**config.mk**
```make
export PLATFORM = ihp-sg13g2
export DESIGN_NAME = pc
export DESIGN_NICKNAME = d
export VERILOG_FILES = /design/src/rtl/pc.sv
export SDC_FILE = /design/constraint.sdc
export NUM_CORES = 1
export LEC_CHECK = 0
export BUFFER_PORTS_ARGS = -buffer_cell sg13g2_buf_2
export CAP_MARGIN = 20
export CORE_ASPECT_RATIO = 1.4
export CORE_MARGIN = 35
export CORE_UTILIZATION = 55
export CTS_CLUSTER_SIZE = 8
export DETAILED_ROUTE_END_ITERATION = 7
export PLACE_DENSITY = 0.87
export SETUP_SLACK_MARGIN = 0.3
export SYNTH_ARGS = -nofsm -noshare
export SYNTH_HDL_FRONTEND = slang
export SYNTH_SLANG_ARGS = --single-unit
```
**constraint.sdc**
```tcl
create_clock -name i_clk -period 5.55 [get_ports i_clk]
set_input_delay 0.555 -clock i_clk [delete_from_list [all_inputs] [get_ports i_clk]]
set_output_delay 0.555 -clock i_clk [all_outputs]
set_load 0.05 [all_outputs]
```
**src/rtl/pc.sv**
```systemverilog
// pc -- fetch-stage program counter.
//
// Holds the address of the instruction being fetched. Every clock the PC
// advances by STEP unless it is held (stall), redirected to an absolute
// target (jump) or moved by a two's-complement offset (branch). All sums
// wrap modulo 2^WIDTH; there is no overflow indication.
//
// Next-state priority, highest first:
//   reset > [halt] > stall > jump > branch > +STEP
//
// Optional feature (macro PC_HALT_EN):
//   Adds i_halt/o_halted. A halt request sets a sticky halted flag and
//   freezes the PC on that edge and all later ones. Only reset clears it.
//
// Ports:
//   i_clk          system clock, rising-edge active
//   i_rst          synchronous reset, active-low (0 = reset)
//   i_stall        1 = hold PC this cycle
//   i_jump_en      1 = load i_jump_addr
//   i_jump_addr    absolute jump target
//   i_branch_en    1 = PC + i_branch_off
//   i_branch_off   two's-complement branch offset
//   i_halt         (PC_HALT_EN only) request sticky halt
//   o_halted       (PC_HALT_EN only) sticky halted flag
//   o_pc           current PC (registered)
//   o_pc_next      PC after the next edge, assuming i_rst=1 (combinational)
//   o_pc_plus_step o_pc + STEP (combinational, link-register value)

module pc #(
    parameter int unsigned       WIDTH       = 36,
    parameter logic [WIDTH-1:0]  RESET_VALUE = '0,
    parameter logic [WIDTH-1:0]  STEP        = {{(WIDTH-1){1'b0}}, 1'b1}
) (
    input  logic             i_clk,
    input  logic             i_rst,
    input  logic             i_stall,
    input  logic             i_jump_en,
    input  logic [WIDTH-1:0] i_jump_addr,
    input  logic             i_branch_en,
    input  logic [WIDTH-1:0] i_branch_off,
`ifdef PC_HALT_EN
    input  logic             i_halt,
    output logic             o_halted,
`endif
    output logic [WIDTH-1:0] o_pc,
    output logic [WIDTH-1:0] o_pc_next,
    output logic [WIDTH-1:0] o_pc_plus_step
);

    logic [WIDTH-1:0] r_pc;
    logic [WIDTH-1:0] w_pc_next;
    logic [WIDTH-1:0] w_pc_plus_step;
    logic [WIDTH-1:0] w_pc_branch;
    logic             w_freeze;

    // Unsigned addition of the two's-complement offset gives the signed
    // result modulo 2^WIDTH, so negative offsets wrap naturally.
    assign w_pc_plus_step = r_pc + STEP;
    assign w_pc_branch    = r_pc + i_branch_off;

`ifdef PC_HALT_EN
    logic r_halted;

    // The halting edge itself must not advance the PC, hence i_halt is
    // folded in alongside the registered flag.
    assign w_freeze = r_halted | i_halt;

    always_ff @(posedge i_clk) begin
        if (!i_rst) begin
            r_halted <= 1'b0;
        end else if (i_halt) begin
            r_halted <= 1'b1;
        end
    end

    assign o_halted = r_halted;
`else
    assign w_freeze = 1'b0;
`endif

    always_comb begin
        w_pc_next = w_pc_plus_step;
        if (w_freeze || i_stall) begin
            w_pc_next = r_pc;
        end else if (i_jump_en) begin
            w_pc_next = i_jump_addr;
        end else if (i_branch_en) begin
            w_pc_next = w_pc_branch;
        end
    end

    always_ff @(posedge i_clk) begin
        if (!i_rst) begin
            r_pc <= RESET_VALUE;
        end else begin
            r_pc <= w_pc_next;
        end
    end

    assign o_pc           = r_pc;
    assign o_pc_next      = w_pc_next;
    assign o_pc_plus_step = w_pc_plus_step;

endmodule

```
# Word level (Yosys, flattened, before mapping)

Cells that the tools add are included.
Widths: inputs -> output; s select.

Register bits after elaboration: 36
Input port bits: 77
Output and inout port bits: 108
Word-level logic and storage cells: 6

Add/sub/neg operators: 2
Mux-type cells: 3

Operators by type and width:

| kind                  | count |
|---|---|
| $mux 36               | 3 |
| $add 36x1->36 const B | 1 |
| $add 36x36->36        | 1 |

# Depth between registers and ports, before layout

Gate-level depths: netlist of run 1.

Depth in word-level cells: 4
Depth in mapped cells: 15

# Least setup slack after synthesis of run 1

No wires, ideal clock.

Path type: input-to-output
From: input i_branch_off[14]
To: output o_pc_next[35]
Data arrival time: 2.451 ns
Setup slack: 2.544 ns
Stages: 12
Buffers on the path: 1
Cell sequence: buf_2 xor2_1 and4_1 nand3b_1 nor4_1 or2_1 a221oi_1 nand2b_1 a221oi_1 or3_1 a22oi_1 o21ai_1

Cells in the longest elaborated chain, start to end: 4

Ends and longest elaborated chain:

| element        | RTL line | source |
|---|---|---|
| from (decl)    | 40       | `input logic [WIDTH-1:0] i_branch_off,` |
| $add 36x36->36 | 59       | `assign w_pc_branch = r_pc + i_branch_off;` |
| $mux 36        | 87       | `end else if (i_branch_en) begin` |
| $mux 36        | 85       | `end else if (i_jump_en) begin` |
| $mux 36        | 83       | `if (w_freeze \|\| i_stall) begin` |
| to (decl)      | 46       | `output logic [WIDTH-1:0] o_pc_next,` |

No other way between the ends.

# Worst setup path after layout of run 1

From: register r_pc[15] (netlist: o_pc[15])
To: output o_pc_next[35]

Cells in the longest elaborated chain, start to end: 4
Elaborated cells between the ends (all ways): 5
Those cells by class: 2 x add/sub; 3 x mux

Ends and longest elaborated chain:

| element                                         | RTL line | source |
|---|---|---|
| from (decl)                                     | 50       | `logic [WIDTH-1:0] r_pc;` |
| from (signal assigned)                          | 96       | `r_pc <= w_pc_next;` |
| $add 36x1->36 or $add 36x36->36 (tied branches) | 58, 59   |  |
| $mux 36 (*)                                     | 87       |  |
| $mux 36 (*)                                     | 85       |  |
| $mux 36 (*)                                     | 83       |  |

Every way passes the cells marked *; elsewhere a longest branch is shown, timed or not.

==> qor.txt, run 1 <==
Psw - 401.0 uW
CP Launch Type - flip-flop
H-Tree Depth - 3
Max-fanout violation count - 0
Most common cell after layout, fill and taps aside - buf_2
GRT Metal4 Usage - 0.2837%
Pint - 644.5 uW
Final Hold Viols - 0
CP max stage cell - dfrbpq_1
Clk slew on worst S/H paths - 0.03 ns
Worst rel slew slack - 78.25%
Synthesized flop and latch total - 36
Gpl congestion - 0.5519
Slew at the pin closest to its max-slew limit - 0.5455 ns
Most used flip-flop cell after synthesis - dfrbpq_1
# Post-CTS Setup Buffers - 0
Tightest Hold Check Type - flip-flop to flip-flop
Clock latency on the worst-skew pair - 0.18 ns
Setup CP Type - flip-flop to output pin
Wire length per cell - 28.25 um
Die area - 0.04191 sq mm
CP delay by family, top - simple AND/OR/NAND/NOR gates
CTS tree - built
Ant. Diodes - 0
Vias in the first global route - 6109
Tap cells - 0
Clock Path Buffers - 2
Leakage - 0.4046 uW
Max incr delay on CP - 0.26 ns
Post-synth cell types - 34
Fin. max-slew vios - 0
Worst vdd ir - 992.9 uV
Syn avg cell area - 11.43 sq um
FF+latch area - 0.001764 sq mm
Maxcap violations - 0
Max Clk Rate - 306.5 MHz
Final worst-path cycle share - 58.78%
Largest net degree at the start of global routing - 9
# resized after CTS - 0
Clk pwr share - 19.7%
WL Metal2 - 15970 um
Warnings from Yosys - 1
RSZ-0062 raised after global routing - no
Period minus WS final - 3.262 ns
Setup TNS - 0 ns
WP data required - 4.99 ns
Routed wl Metal4 - 2180 um
Share of post-route cells with drive strength above 1 - 18.27%
Sw Share - 38.34%
Post-Syn Instances - 865
GRT Total Usage - 9.247%
Busiest grt layer - Metal2
Cell Pwr Density - 89.14 mW/mm^2
Drt total wl - 30450 um
Port Buf Inserts - 184
Power Total - 1046 uW
Metal3 Resource Use GR - 13.10%
Vias - 6722
Commonest cells after routing, fill and taps aside - buf_2 (184), nand2_1 (90), o21ai_1 (88)
Sink Count - 36
Crit path buf inv count - 2
Area of the multi-input gates - 0.007080 sq mm
1st-pass router iterations - 4
HPWL after detailed placement - 25660 um
Initial antenna violation count - 0
Die Wd - 183.3 um
Core Region - 0.01748 sq mm
Inst Count DP - 1065
CP Cell Sequence - buf_1 -> and2_1 -> and4_1 -> nand4_1 -> nor4_2 -> and4_1 -> and2_2 -> nand3_1 -> o21ai_1 -> or3_1 -> a22oi_1 -> o21ai_1 -> buf_2
Post-Syn Area - 0.009885 sq mm
Endpoint type of the worst setup path - output pin
Max FFs per register - 36
Status - complete, no violations
WL Metal3 - 12280 um
Drt initial violations - 521
Rows - 41
Fill cells - 1021
Highest fanout seen on the critical path - 8
Clock skew - 0.005330 ns
Initial Utilization - 56.54%
Reg power frac - 37.5%
Number of nets in the layout - 1153
Post-CTS Hold Buffers - 0
Total global routing overflow - 0
Layout area overhead - 18.69%
DRC viols - 0
ANT nets after route - 0
Post-Layout Cell Count - 1078
Comb pwr share - 42.8%
Die Ht - 228.6 um
Wire length of the first global-routing pass - 43740 um
Drt via density - 6.236
Cts bufs inserted - 9
Setup violators final - 0
Clk root buf - buf_8
Grt Metal2 use - 24.95%
Register area share after synthesis - 17.84%
Arrival @ worst endpoint - 2.71 ns
IO Count - 185
## cells in the mapped netlist, types with 5 or more instances
| master | instances | area, sq um |
|---|---|---|
| and3_1 | 6 | 76.20 |
| nand2b_1 | 18 | 163.3 |
| a221oi_1 | 21 | 304.8 |
| inv_1 | 41 | 223.2 |
| and4_1 | 7 | 101.6 |
| dfrbpq_1 | 36 | 1764 |
| buf_8 | 5 | 117.9 |
| buf_1 | 65 | 471.7 |
| nor3_1 | 13 | 117.9 |
| nor2_1 | 84 | 609.6 |
| buf_2 | 13 | 117.9 |
| xor2_1 | 28 | 406.4 |
| xnor2_1 | 65 | 943.5 |
| or4_1 | 6 | 87.09 |
| a22oi_1 | 42 | 455.6 |
| nor2b_1 | 6 | 54.43 |
| o21ai_1 | 88 | 798.3 |
| nand3b_1 | 5 | 63.50 |
| a21oi_1 | 57 | 517.1 |
| or3_1 | 5 | 63.50 |
| and2_1 | 47 | 426.4 |
| nand2_1 | 90 | 653.2 |
| nand3_1 | 41 | 372.0 |
| or2_1 | 21 | 190.5 |
| a21o_1 | 14 | 177.8 |
| nand4_1 | 13 | 141.5 |
| nor4_1 | 6 | 65.32 |
| mux2_1 | 12 | 217.7 |
## worst reg2reg max path, stage delays in order (launching register included)
cell,delay (ns)
dfrbpq_1,0.26
buf_1,0.20
and2_1,0.23
and4_1,0.21
nand4_1,0.24
nor4_2,0.26
and4_1,0.24
and2_2,0.15
nand3_1,0.12
o21ai_1,0.15
or3_1,0.11
a22oi_1,0.06
o21ai_1,0.12
and2_1,0.11
## cell families after synthesis
logic type | Yosys count | share of synthesized area [%]
AOI/OAI and AO/OA | 222 | 22.80
xor gates and xnor gates | 93 | 13.66
buffers and inverters | 129 | 10.46
DFF | 36 | 17.84
muxes | 12 | 2.203
other | 1 | 0.07343
and+or+nand+nor | 372 | 32.95
## per-stage QoR
| stage | worst slack [ns] | hold WS [ns] | utilization (%) | cell area, sq um |
|---|---|---|---|---|
| floorplan | 2.544 | 0.5934 | - | 10140 |
| global placement | 2.415 | 0.3951 | 65.77 | 11500 |
| detailed placement | 2.341 | 0.4007 | 65.77 | 11500 |
| CTS | 2.269 | 0.4146 | 67.11 | 11730 |
| global route | 1.997 | 0.4328 | 67.11 | 11730 |
| finish | 2.288 | 0.4188 | 67.11 | 11730 |
## cell type report
type / count / area share [%]
multi-input combinational: 699 / 60.35
timing repair buffer: 253 / 18.50
sequential: 36 / 15.03
tie: 36 / 2.227
inverter: 41 / 1.902
clock buffer: 9 / 1.809
clock inverter: 4 / 0.1856
## worst paths after layout
check	to	slack [ns]	depth (start not counted)	from
setup / recovery	o_pc_next[35]	2.29	13	o_pc[15]
hold / removal	o_pc[12]	0.42	2	o_pc[12]
setup reg to reg	o_pc[35]	2.97	13	o_pc[15]
hold reg to reg	o_pc[12]	0.42	2	o_pc[12]
## power groups by stage
stage	clock network, uW	registers [uW]	logic [uW]
global route	222	395	480
detailed placement	0	395	446
floorplan	0	417	300
finish	206	392	448
global placement	0	395	440
CTS	209	392	448
## routing by layer
layer   part of all wire (%)  vias up
Metal5                 0.099        -
Metal3                    40      327
Metal4                   7.2        5
Metal1                     -     3372
Metal2                    52     3018
(Power assumes the default switching activity.)
==> run 2, diff against run 1 <==
- CORE_UTILIZATION: 55 -> 50
- PLACE_DENSITY: 0.87 -> 0.83
- clock period: 5.55 -> 2.7 ns (I/O delays scaled with it)
==> run 2 against run 1 <==
  * Wire length is 14% higher
  * Sequential share of layout area fell by 1.7 points
  * Cell area up 15%
  * Highest routed layer unchanged
  * Clock-buffer cell count up 3
  * Critical path type unchanged
  * Sequential power is 110% higher
  * Non-clock buffer count increased by 136
  * Largest cell class unchanged
  * Critical path depth rose by 4
  * Via count is 13% higher
==> qor.txt, run 2 (synthesis gave the netlist of run 1 again) <==
Tightest Hold Check Type - input pin to flip-flop
Initial Utilization - 51.29% (-5.2 points)
Commonest cells after routing, fill and taps aside - buf_1 (187), buf_2 (175), o21ai_1 (88)
Die Ht - 236.4 um (+3.4%)
Share of post-route cells with drive strength above 1 - 23.75% (+5.5 points)
Setup violators final - 0 (unchanged)
Clk slew on worst S/H paths - 0.03 ns (about the same)
Minimum hold slack - 0.3132 ns (-0.1056 ns)
Clk root buf - buf_8
Pint - 1447 uW (+120%)
Sink Count - 36 (unchanged)
Tap cells - 0 (unchanged)
HPWL after detailed placement - 26490 um (+3.2%)
Total global routing overflow - 0 (unchanged)
Cell Pwr Density - 174.5 mW/mm^2 (+96%)
Post-Layout Cell Count - 1217 (+13%)
Largest net degree at the start of global routing - 9 (unchanged)
Slew at the pin closest to its max-slew limit - 0.6472 ns (+0.1017 ns)
Core Region - 0.01927 sq mm (+10%)
Final Hold Viols - 0 (unchanged)
Wire length of the first global-routing pass - 47670 um (+9.0%)
H-Tree Depth - 3 (unchanged)
DRC viols - 0 (unchanged)
Reg power frac - 35.0% (-2.5 points)
Drt via density - 6.229 (-0.10%)
Max FFs per register - 36 (unchanged)
ANT nets after route - 0 (unchanged)
Die area - 0.04463 sq mm (+6.5%)
Initial antenna violation count - 0 (unchanged)
Final instance area - 0.01344 sq mm (+15%)
Clk pwr share - 19.0% (-0.7 points)
Placed cell area - 0.01164 sq mm (+1.2%)
Fill cells - 1008 (-1.3%)
Post-CTS Hold Buffers - 0 (unchanged)
IO Count - 185 (unchanged)
Status - complete, no violations
Port Buf Inserts - 184 (unchanged)
Comb pwr share - 46.0% (+3.2 points)
Wire length per cell - 28.58 um (+1.2%)
Vias in the first global route - 6588 (+7.8%)
Rows - 43 (+4.9%)
Most common cell after layout, fill and taps aside - buf_1
CTS tree - built
Period minus WS final - 2.643 ns
Psw - 899.0 uW (+120%)
Gpl congestion - 0.5655 (+2.5%)
Clock Path Buffers - 2 (unchanged)
GRT Total Usage - 9.378% (+0.13 points)
Highest fanout seen on the critical path - 5 (-3)
Power Total - 2346 uW (+120%)
Final worst-path cycle share - 97.90%
Inst Count DP - 1080 (+1.4%)
Layout area overhead - 36.01%
Max-fanout violation count - 0 (unchanged)
Max Clk Rate - 378.3 MHz
Clock skew - 0.005686 ns (+0.0003561 ns)
WP data required - 2.43 ns (-2.56 ns)
Fin. max-slew vios - 0 (unchanged)
Endpoint type of the worst setup path - output pin
Die Wd - 188.8 um (+3.0%)
Ant. Diodes - 0 (unchanged)
Drt total wl - 34780 um (+14%)
FF+latch area - 0.001794 sq mm (+1.7%)
Sw Share - 38.32% (about the same)
Setup CP Type - flip-flop to output pin
Clock latency on the worst-skew pair - 0.18 ns (about the same)
Area of the multi-input gates - 0.007361 sq mm (+4.0%)
Worst vdd ir - 3866 uV (+290%)
Leakage - 0.4457 uW (+10%)
Cts bufs inserted - 9 (unchanged)
Drt initial violations - 529 (+1.5%)
Vias - 7581 (+13%)
Arrival @ worst endpoint - 2.37 ns (-0.34 ns)
Maxcap violations - 0 (unchanged)
Worst rel slew slack - 74.19% (-4.1 points)
Number of nets in the layout - 1289 (+12%)
CP Launch Type - flip-flop
RSZ-0062 raised after global routing - yes
1st-pass router iterations - 5 (+1)
-- run 2: cell count changes in the layout (fill, tap and decap cells not counted), sizes merged --
| cell | delta |
|---|---|
| buf | +139 |
-- run 2: routing by layer --
layer | vias up | routed length (um) | global-route usage, %
Metal1 | 3653 | - | -
Metal2 | 3436 | 17820 | 25.35
Metal3 | 488 | 13480 | 12.97
Metal4 | 4 | 3469 | 0.6506
Metal5 | - | 13 | 0
-- run 2: path summary, 6_finish.rpt --
| check | from | endpoint | slack (ns) | cells past startpoint |
|---|---|---|---|---|
| worst min register to register | o_pc[6] | o_pc[6] | 0.45 | 3 |
| worst max-delay path | o_pc[2] | o_pc_next[35] | 0.06 | 17 |
| worst min-delay path | i_rst | o_pc[25] | 0.31 | 2 |
| worst max register to register | o_pc[2] | o_pc[25] | 0.09 | 21 |
-- run 2: timing repair --
action / CTS / global route
endpoints found under the setup margin: 22 / 31
setup buffers: 64 / 57
pin swaps: 42 / 59
gates resized for setup: 42 / 74
-- run 2: worst max-delay path, cell delays in order (launching register included) --
cell	delay (ns)
dfrbpq_2	0.20
buf_8	0.08
nand3_1	0.05
nand3_1	0.15
a221oi_1	0.23
buf_2	0.15
nor4_2	0.06
buf_2	0.09
or2_1	0.12
a221oi_1	0.16
buf_1	0.11
nand2b_1	0.08
a221oi_1	0.10
buf_1	0.11
nor4_2	0.16
o21ai_1	0.11
o21ai_1	0.07
buf_4	0.16
-- run 2: stage by stage --
step                      util [%]  setup WS [ns]  TNS [ns]
final                        69.77        0.05659         0
after CTS                    65.46         0.2211         0
after detailed placement     60.40         0.1420         0
after global placement       60.40         0.1641         0
after global routing         69.77        -0.1491   -0.2766
after floorplan                  -         0.1243         0
-- run 2: area by class of cell --
cell class,instances,area share [%]
sequential,36,13.35
clock inverter,4,0.1619
tie,36,1.943
timing repair buffer,389,26.40
inverter,41,1.660
clock buffer,12,1.741
multi-input combinational,699,54.75
-- run 2: power groups by stage --
stage / sequential (uW) / clock (uW) / combinational (uW)
5_1_grt: 827 / 474 / 1150
6_report: 822 / 445 / 1080
4_1_cts: 821 / 448 / 984
2_1_floorplan: 862 / 0 / 618
3_3_place_gp: 826 / 0 / 903
3_5_place_dp: 827 / 0 / 914
==> run 3, diff against run 2 <==
- ABC_AREA: not set -> 1
- CORE_MARGIN: 35 -> 24
- CORE_UTILIZATION: 50 -> 48
- HOLD_SLACK_MARGIN: not set -> 0.02
==> run 3 against run 2 <==
  * Wire length increased by 14%
  * The flow now finishes with violations (setup timing)
  * Sequential share of layout area decreased by 0.65 points
  * Global-route usage increased by 4.9 points
  * Non-clock buffer count increased by 176
  * Via count increased by 9.4%
  * Critical path type unchanged
  * First-iteration DRC count increased by 110%
  * Critical path depth increased by 23
  * Largest cell class unchanged
  * Highest routed layer unchanged
  * Register-to-register slack got worse by 0.97 ns
  * Largest power group unchanged
==> qor.txt, run 3 <==
Status - finished, violations left
Failing checks - setup timing
Most numerous cell in the Yosys netlist - nand2_1
Syn avg cell area - 10.65 sq um (-6.8%)
Mux share of post-synthesis cell area - 0% (-2.2 points)
Cell with the most instances on the worst path - nand2_2
Largest family of logic cells by synthesized area - simple AND/OR/NAND/NOR gates
Initial Utilization - 49.68% (-1.6 points)
Core Region - 0.01599 sq mm (-17%)
Tap cells - 0 (unchanged)
Slew at the pin closest to its max-slew limit - 0.3146 ns (-0.3326 ns)
Comb pwr share - 48.4% (+2.4 points)
Final instance area - 0.01394 sq mm (+3.7%)
CP max stage cell - dfrbpq_2
Port Buf Inserts - 184 (unchanged)
PnR worst setup slack - -1.093 ns (-1.149 ns)
Synth top cells by count - nand2_1 (163), inv_1 (98), a21oi_1 (94)
Clock skew - 0.009267 ns (+0.003580 ns)
Die Ht - 200.2 um (-15%)
Number of nets in the layout - 1403 (+8.8%)
Drt total wl - 39600 um (+14%)
CTS tree - built
Leakage - 0.2792 uW (-37%)
Drt via density - 6.234 (about the same)
Worst vdd ir - 2631 uV (-32%)
Clk slew on worst S/H paths - 0.03 ns (about the same)
Die Wd - 156.7 um (-17%)
Sw Share - 38.47% (+0.15 points)
WP data required - 2.43 ns (about the same)
Reg power frac - 32.9% (-2.1 points)
Ant. Diodes - 0 (unchanged)
H-Tree Depth - 3 (unchanged)
Wire length of the first global-routing pass - 49530 um (+3.9%)
Clock Path Buffers - 2 (unchanged)
ANT nets after route - 0 (unchanged)
Max FFs per register - 36 (unchanged)
Share of the synthesized area in the top cell type - 22.20% (+4.4 points)
WHS Endpoint - o_pc[8]
HPWL after detailed placement - 20610 um (-22%)
Setup violators final - 59 (+59)
Clock latency on the worst-skew pair - 0.18 ns (about the same)
Arrival @ worst endpoint - 3.52 ns (+1.15 ns)
Max Clk Rate - 263.7 MHz (-30%)
Placed cell area - 0.01058 sq mm (-9.1%)
Sink Count - 36 (unchanged)
Xor/xnor cell area share of the yosys netlist - 8.039% (-5.6 points)
Inst Count DP - 1072 (-0.74%)
Post-synthesis simple-gate area fraction - 35.40% (+2.4 points)
Drt initial violations - 1103 (+110%)
Setup CP Type - flip-flop to output pin
Most used flip-flop cell after synthesis - dfrbpq_1
Final worst-path cycle share - 140.5% (+43 points)
Vias - 8297 (+9.4%)
Max incr delay on CP - 0.20 ns (-0.03 ns)
Total global routing overflow - 0 (unchanged)
Clk root buf - buf_8
Cell Pwr Density - 174.6 mW/mm^2 (about the same)
Post-Syn Area - 0.007945 sq mm (-20%)
FF-to-FF End - o_pc[24]
Wire length per cell - 29.76 um (+4.1%)
Synth area leaders - dfrbpq_1 (22%), nand2_1 (15%), a21oi_1 (11%)
Fin. max-slew vios - 0 (unchanged)
Synthesized flop and latch total - 36 (unchanged)
DRC viols - 0 (unchanged)
Worst r2r src - o_pc[0]
IO Count - 185 (unchanged)
Maxcap violations - 0 (unchanged)
Post-synth cell types - 31 (-8.8%)
Worst Hold Launch - i_rst
Warnings from Yosys - 1 (unchanged)
Cell taking the most area after synthesis - dfrbpq_1
Psw - 936.0 uW (+4.1%)
CP Launch Type - flip-flop
Period minus WS final - 3.793 ns (+1.149 ns)
Reg2Reg Depth - 38 (+81%)
Gpl congestion - 0.5782 (+2.2%)
Clk pwr share - 18.7% (-0.3 points)
Vias in the first global route - 7021 (+6.6%)
Post-CTS Hold Buffers - 0 (unchanged)
Reg2Reg Setup Slack - -0.88 ns (-0.97 ns)
Highest fanout seen on the critical path - 4 (-1)
Post-Syn Instances - 746 (-14%)
Register area share after synthesis - 22.20% (+4.4 points)
Pint - 1497 uW (+3.5%)
Worst rel slew slack - 87.46% (+13 points)
Share of post-route cells with drive strength above 1 - 29.90% (+6.2 points)
RSZ-0062 raised after global routing - yes
WHS Path Cells - 2 (unchanged)
Rows - 39 (-9.3%)
Cts bufs inserted - 9 (unchanged)
Layout area overhead - 75.43%
Max-fanout violation count - 0 (unchanged)
Final Hold Viols - 0 (unchanged)
GRT Total Usage - 14.25% (+4.9 points)
Largest net degree at the start of global routing - 9 (unchanged)
Commonest cells after routing, fill and taps aside - buf_1 (302), buf_2 (209), nand2_1 (107)
Endpoint type of the worst setup path - output pin
Post-Layout Cell Count - 1331 (+9.4%)
Compound-Gate Fraction of Synth Area - 23.26% (+0.46 points)
Die area - 0.03138 sq mm (-30%)
Most common cell after layout, fill and taps aside - buf_1
Tightest Hold Check Type - input pin to flip-flop
1st-pass router iterations - 5 (unchanged)
Initial antenna violation count - 0 (unchanged)
run 3: cell types whose count changed in the layout (fill, tap and decap cells not counted), moves of 22 or more:
cell	before	now
buf_2	175	209
buf_1	187	302
inv_1	45	97
nand2_1	80	107
nand2_2	10	66
xnor2_1	65	37
a21oi_1	38	70
o21ai_1	88	55
buf_8	30	62
and2_1	47	25
a22oi_1	42	16
run 3: through the flow:
| stage | hold WS (ns) | setup TNS (ns) | power [uW] | setup WS (ns) | util [%] |
|---|---|---|---|---|---|
| 2_1_floorplan | 0.4111 | -24.61 | 1339 | -1.116 | - |
| 3_3_place_gp | 0.3525 | -3.622 | 1596 | -0.3380 | 66.17 |
| 3_5_place_dp | 0.3592 | -6.459 | 1605 | -0.4705 | 66.17 |
| 4_1_cts | 0.2889 | -11.86 | 2202 | -0.5983 | 80.29 |
| 5_1_grt | 0.2934 | -48.03 | 2515 | -1.292 | 87.16 |
| 6_report | 0.3015 | -37.06 | 2433 | -1.093 | 87.16 |
run 3: worst max-delay path, delay by kind of cell, from the launching register on:
family	cells	cell delay, ns
buf+inv	7	0.64
simple gates	31	2.28
flops	1	0.20
compound gates	2	0.19
run 3: logic make-up after synthesis:
logic type | after synthesis
flops | 36
other cells | 1
simple gates | 346
xor+xnor | 44
buf+inv | 129
compound gates | 190
run 3: how the worst max path moves through the flow:
stage / startpoint / end / slack (ns)
floorplan: o_pc[1] / o_pc_next[34] / -1.12
CTS: o_pc[1] / o_pc_next[33] / -0.60
detailed placement: o_pc[1] / o_pc_next[33] / -0.47
finish: o_pc[0] / o_pc_next[32] / -1.09
global route: o_pc[0] / o_pc_next[32] / -1.29
global placement: o_pc[1] / o_pc_next[32] / -0.34
run 3: final cells by class:
class	count	area, sq um
timing repair buffer	565	5436
sequential	36	1769
inverter	98	549.8
multi-input combinational	580	5666
clock inverter	4	21.77
tie	36	261.3
fill	528	2054
clock buffer	12	234.1
run 3: timing repair:
| item | 4_1_cts | 5_1_grt |
|---|---|---|
| endpoints found under the setup margin | 49 | 76 |
| setup buffers | 188 | 55 |
| pin swaps | 12 | 40 |
| resized for setup | 105 | 162 |
run 3: power by group through the flow:
| stage | combinational, uW | sequential (uW) | clock [uW] |
|---|---|---|---|
| floorplan | 479 | 859 | 0 |
| global placement | 793 | 803 | 0 |
| detailed placement | 801 | 803 | 0 |
| CTS | 968 | 797 | 436 |
| global route | 1230 | 805 | 478 |
| finish | 1180 | 802 | 454 |
run 3: per-layer routing:
metal / GRT usage (%) / up-vias / wire length [um]
Metal2: 35.53 / 3758 / 16750
Metal1: - / 3551 / -
Metal5: 0 / - / 165
Metal3: 18.86 / 936 / 14300
Metal4: 5.084 / 52 / 8386
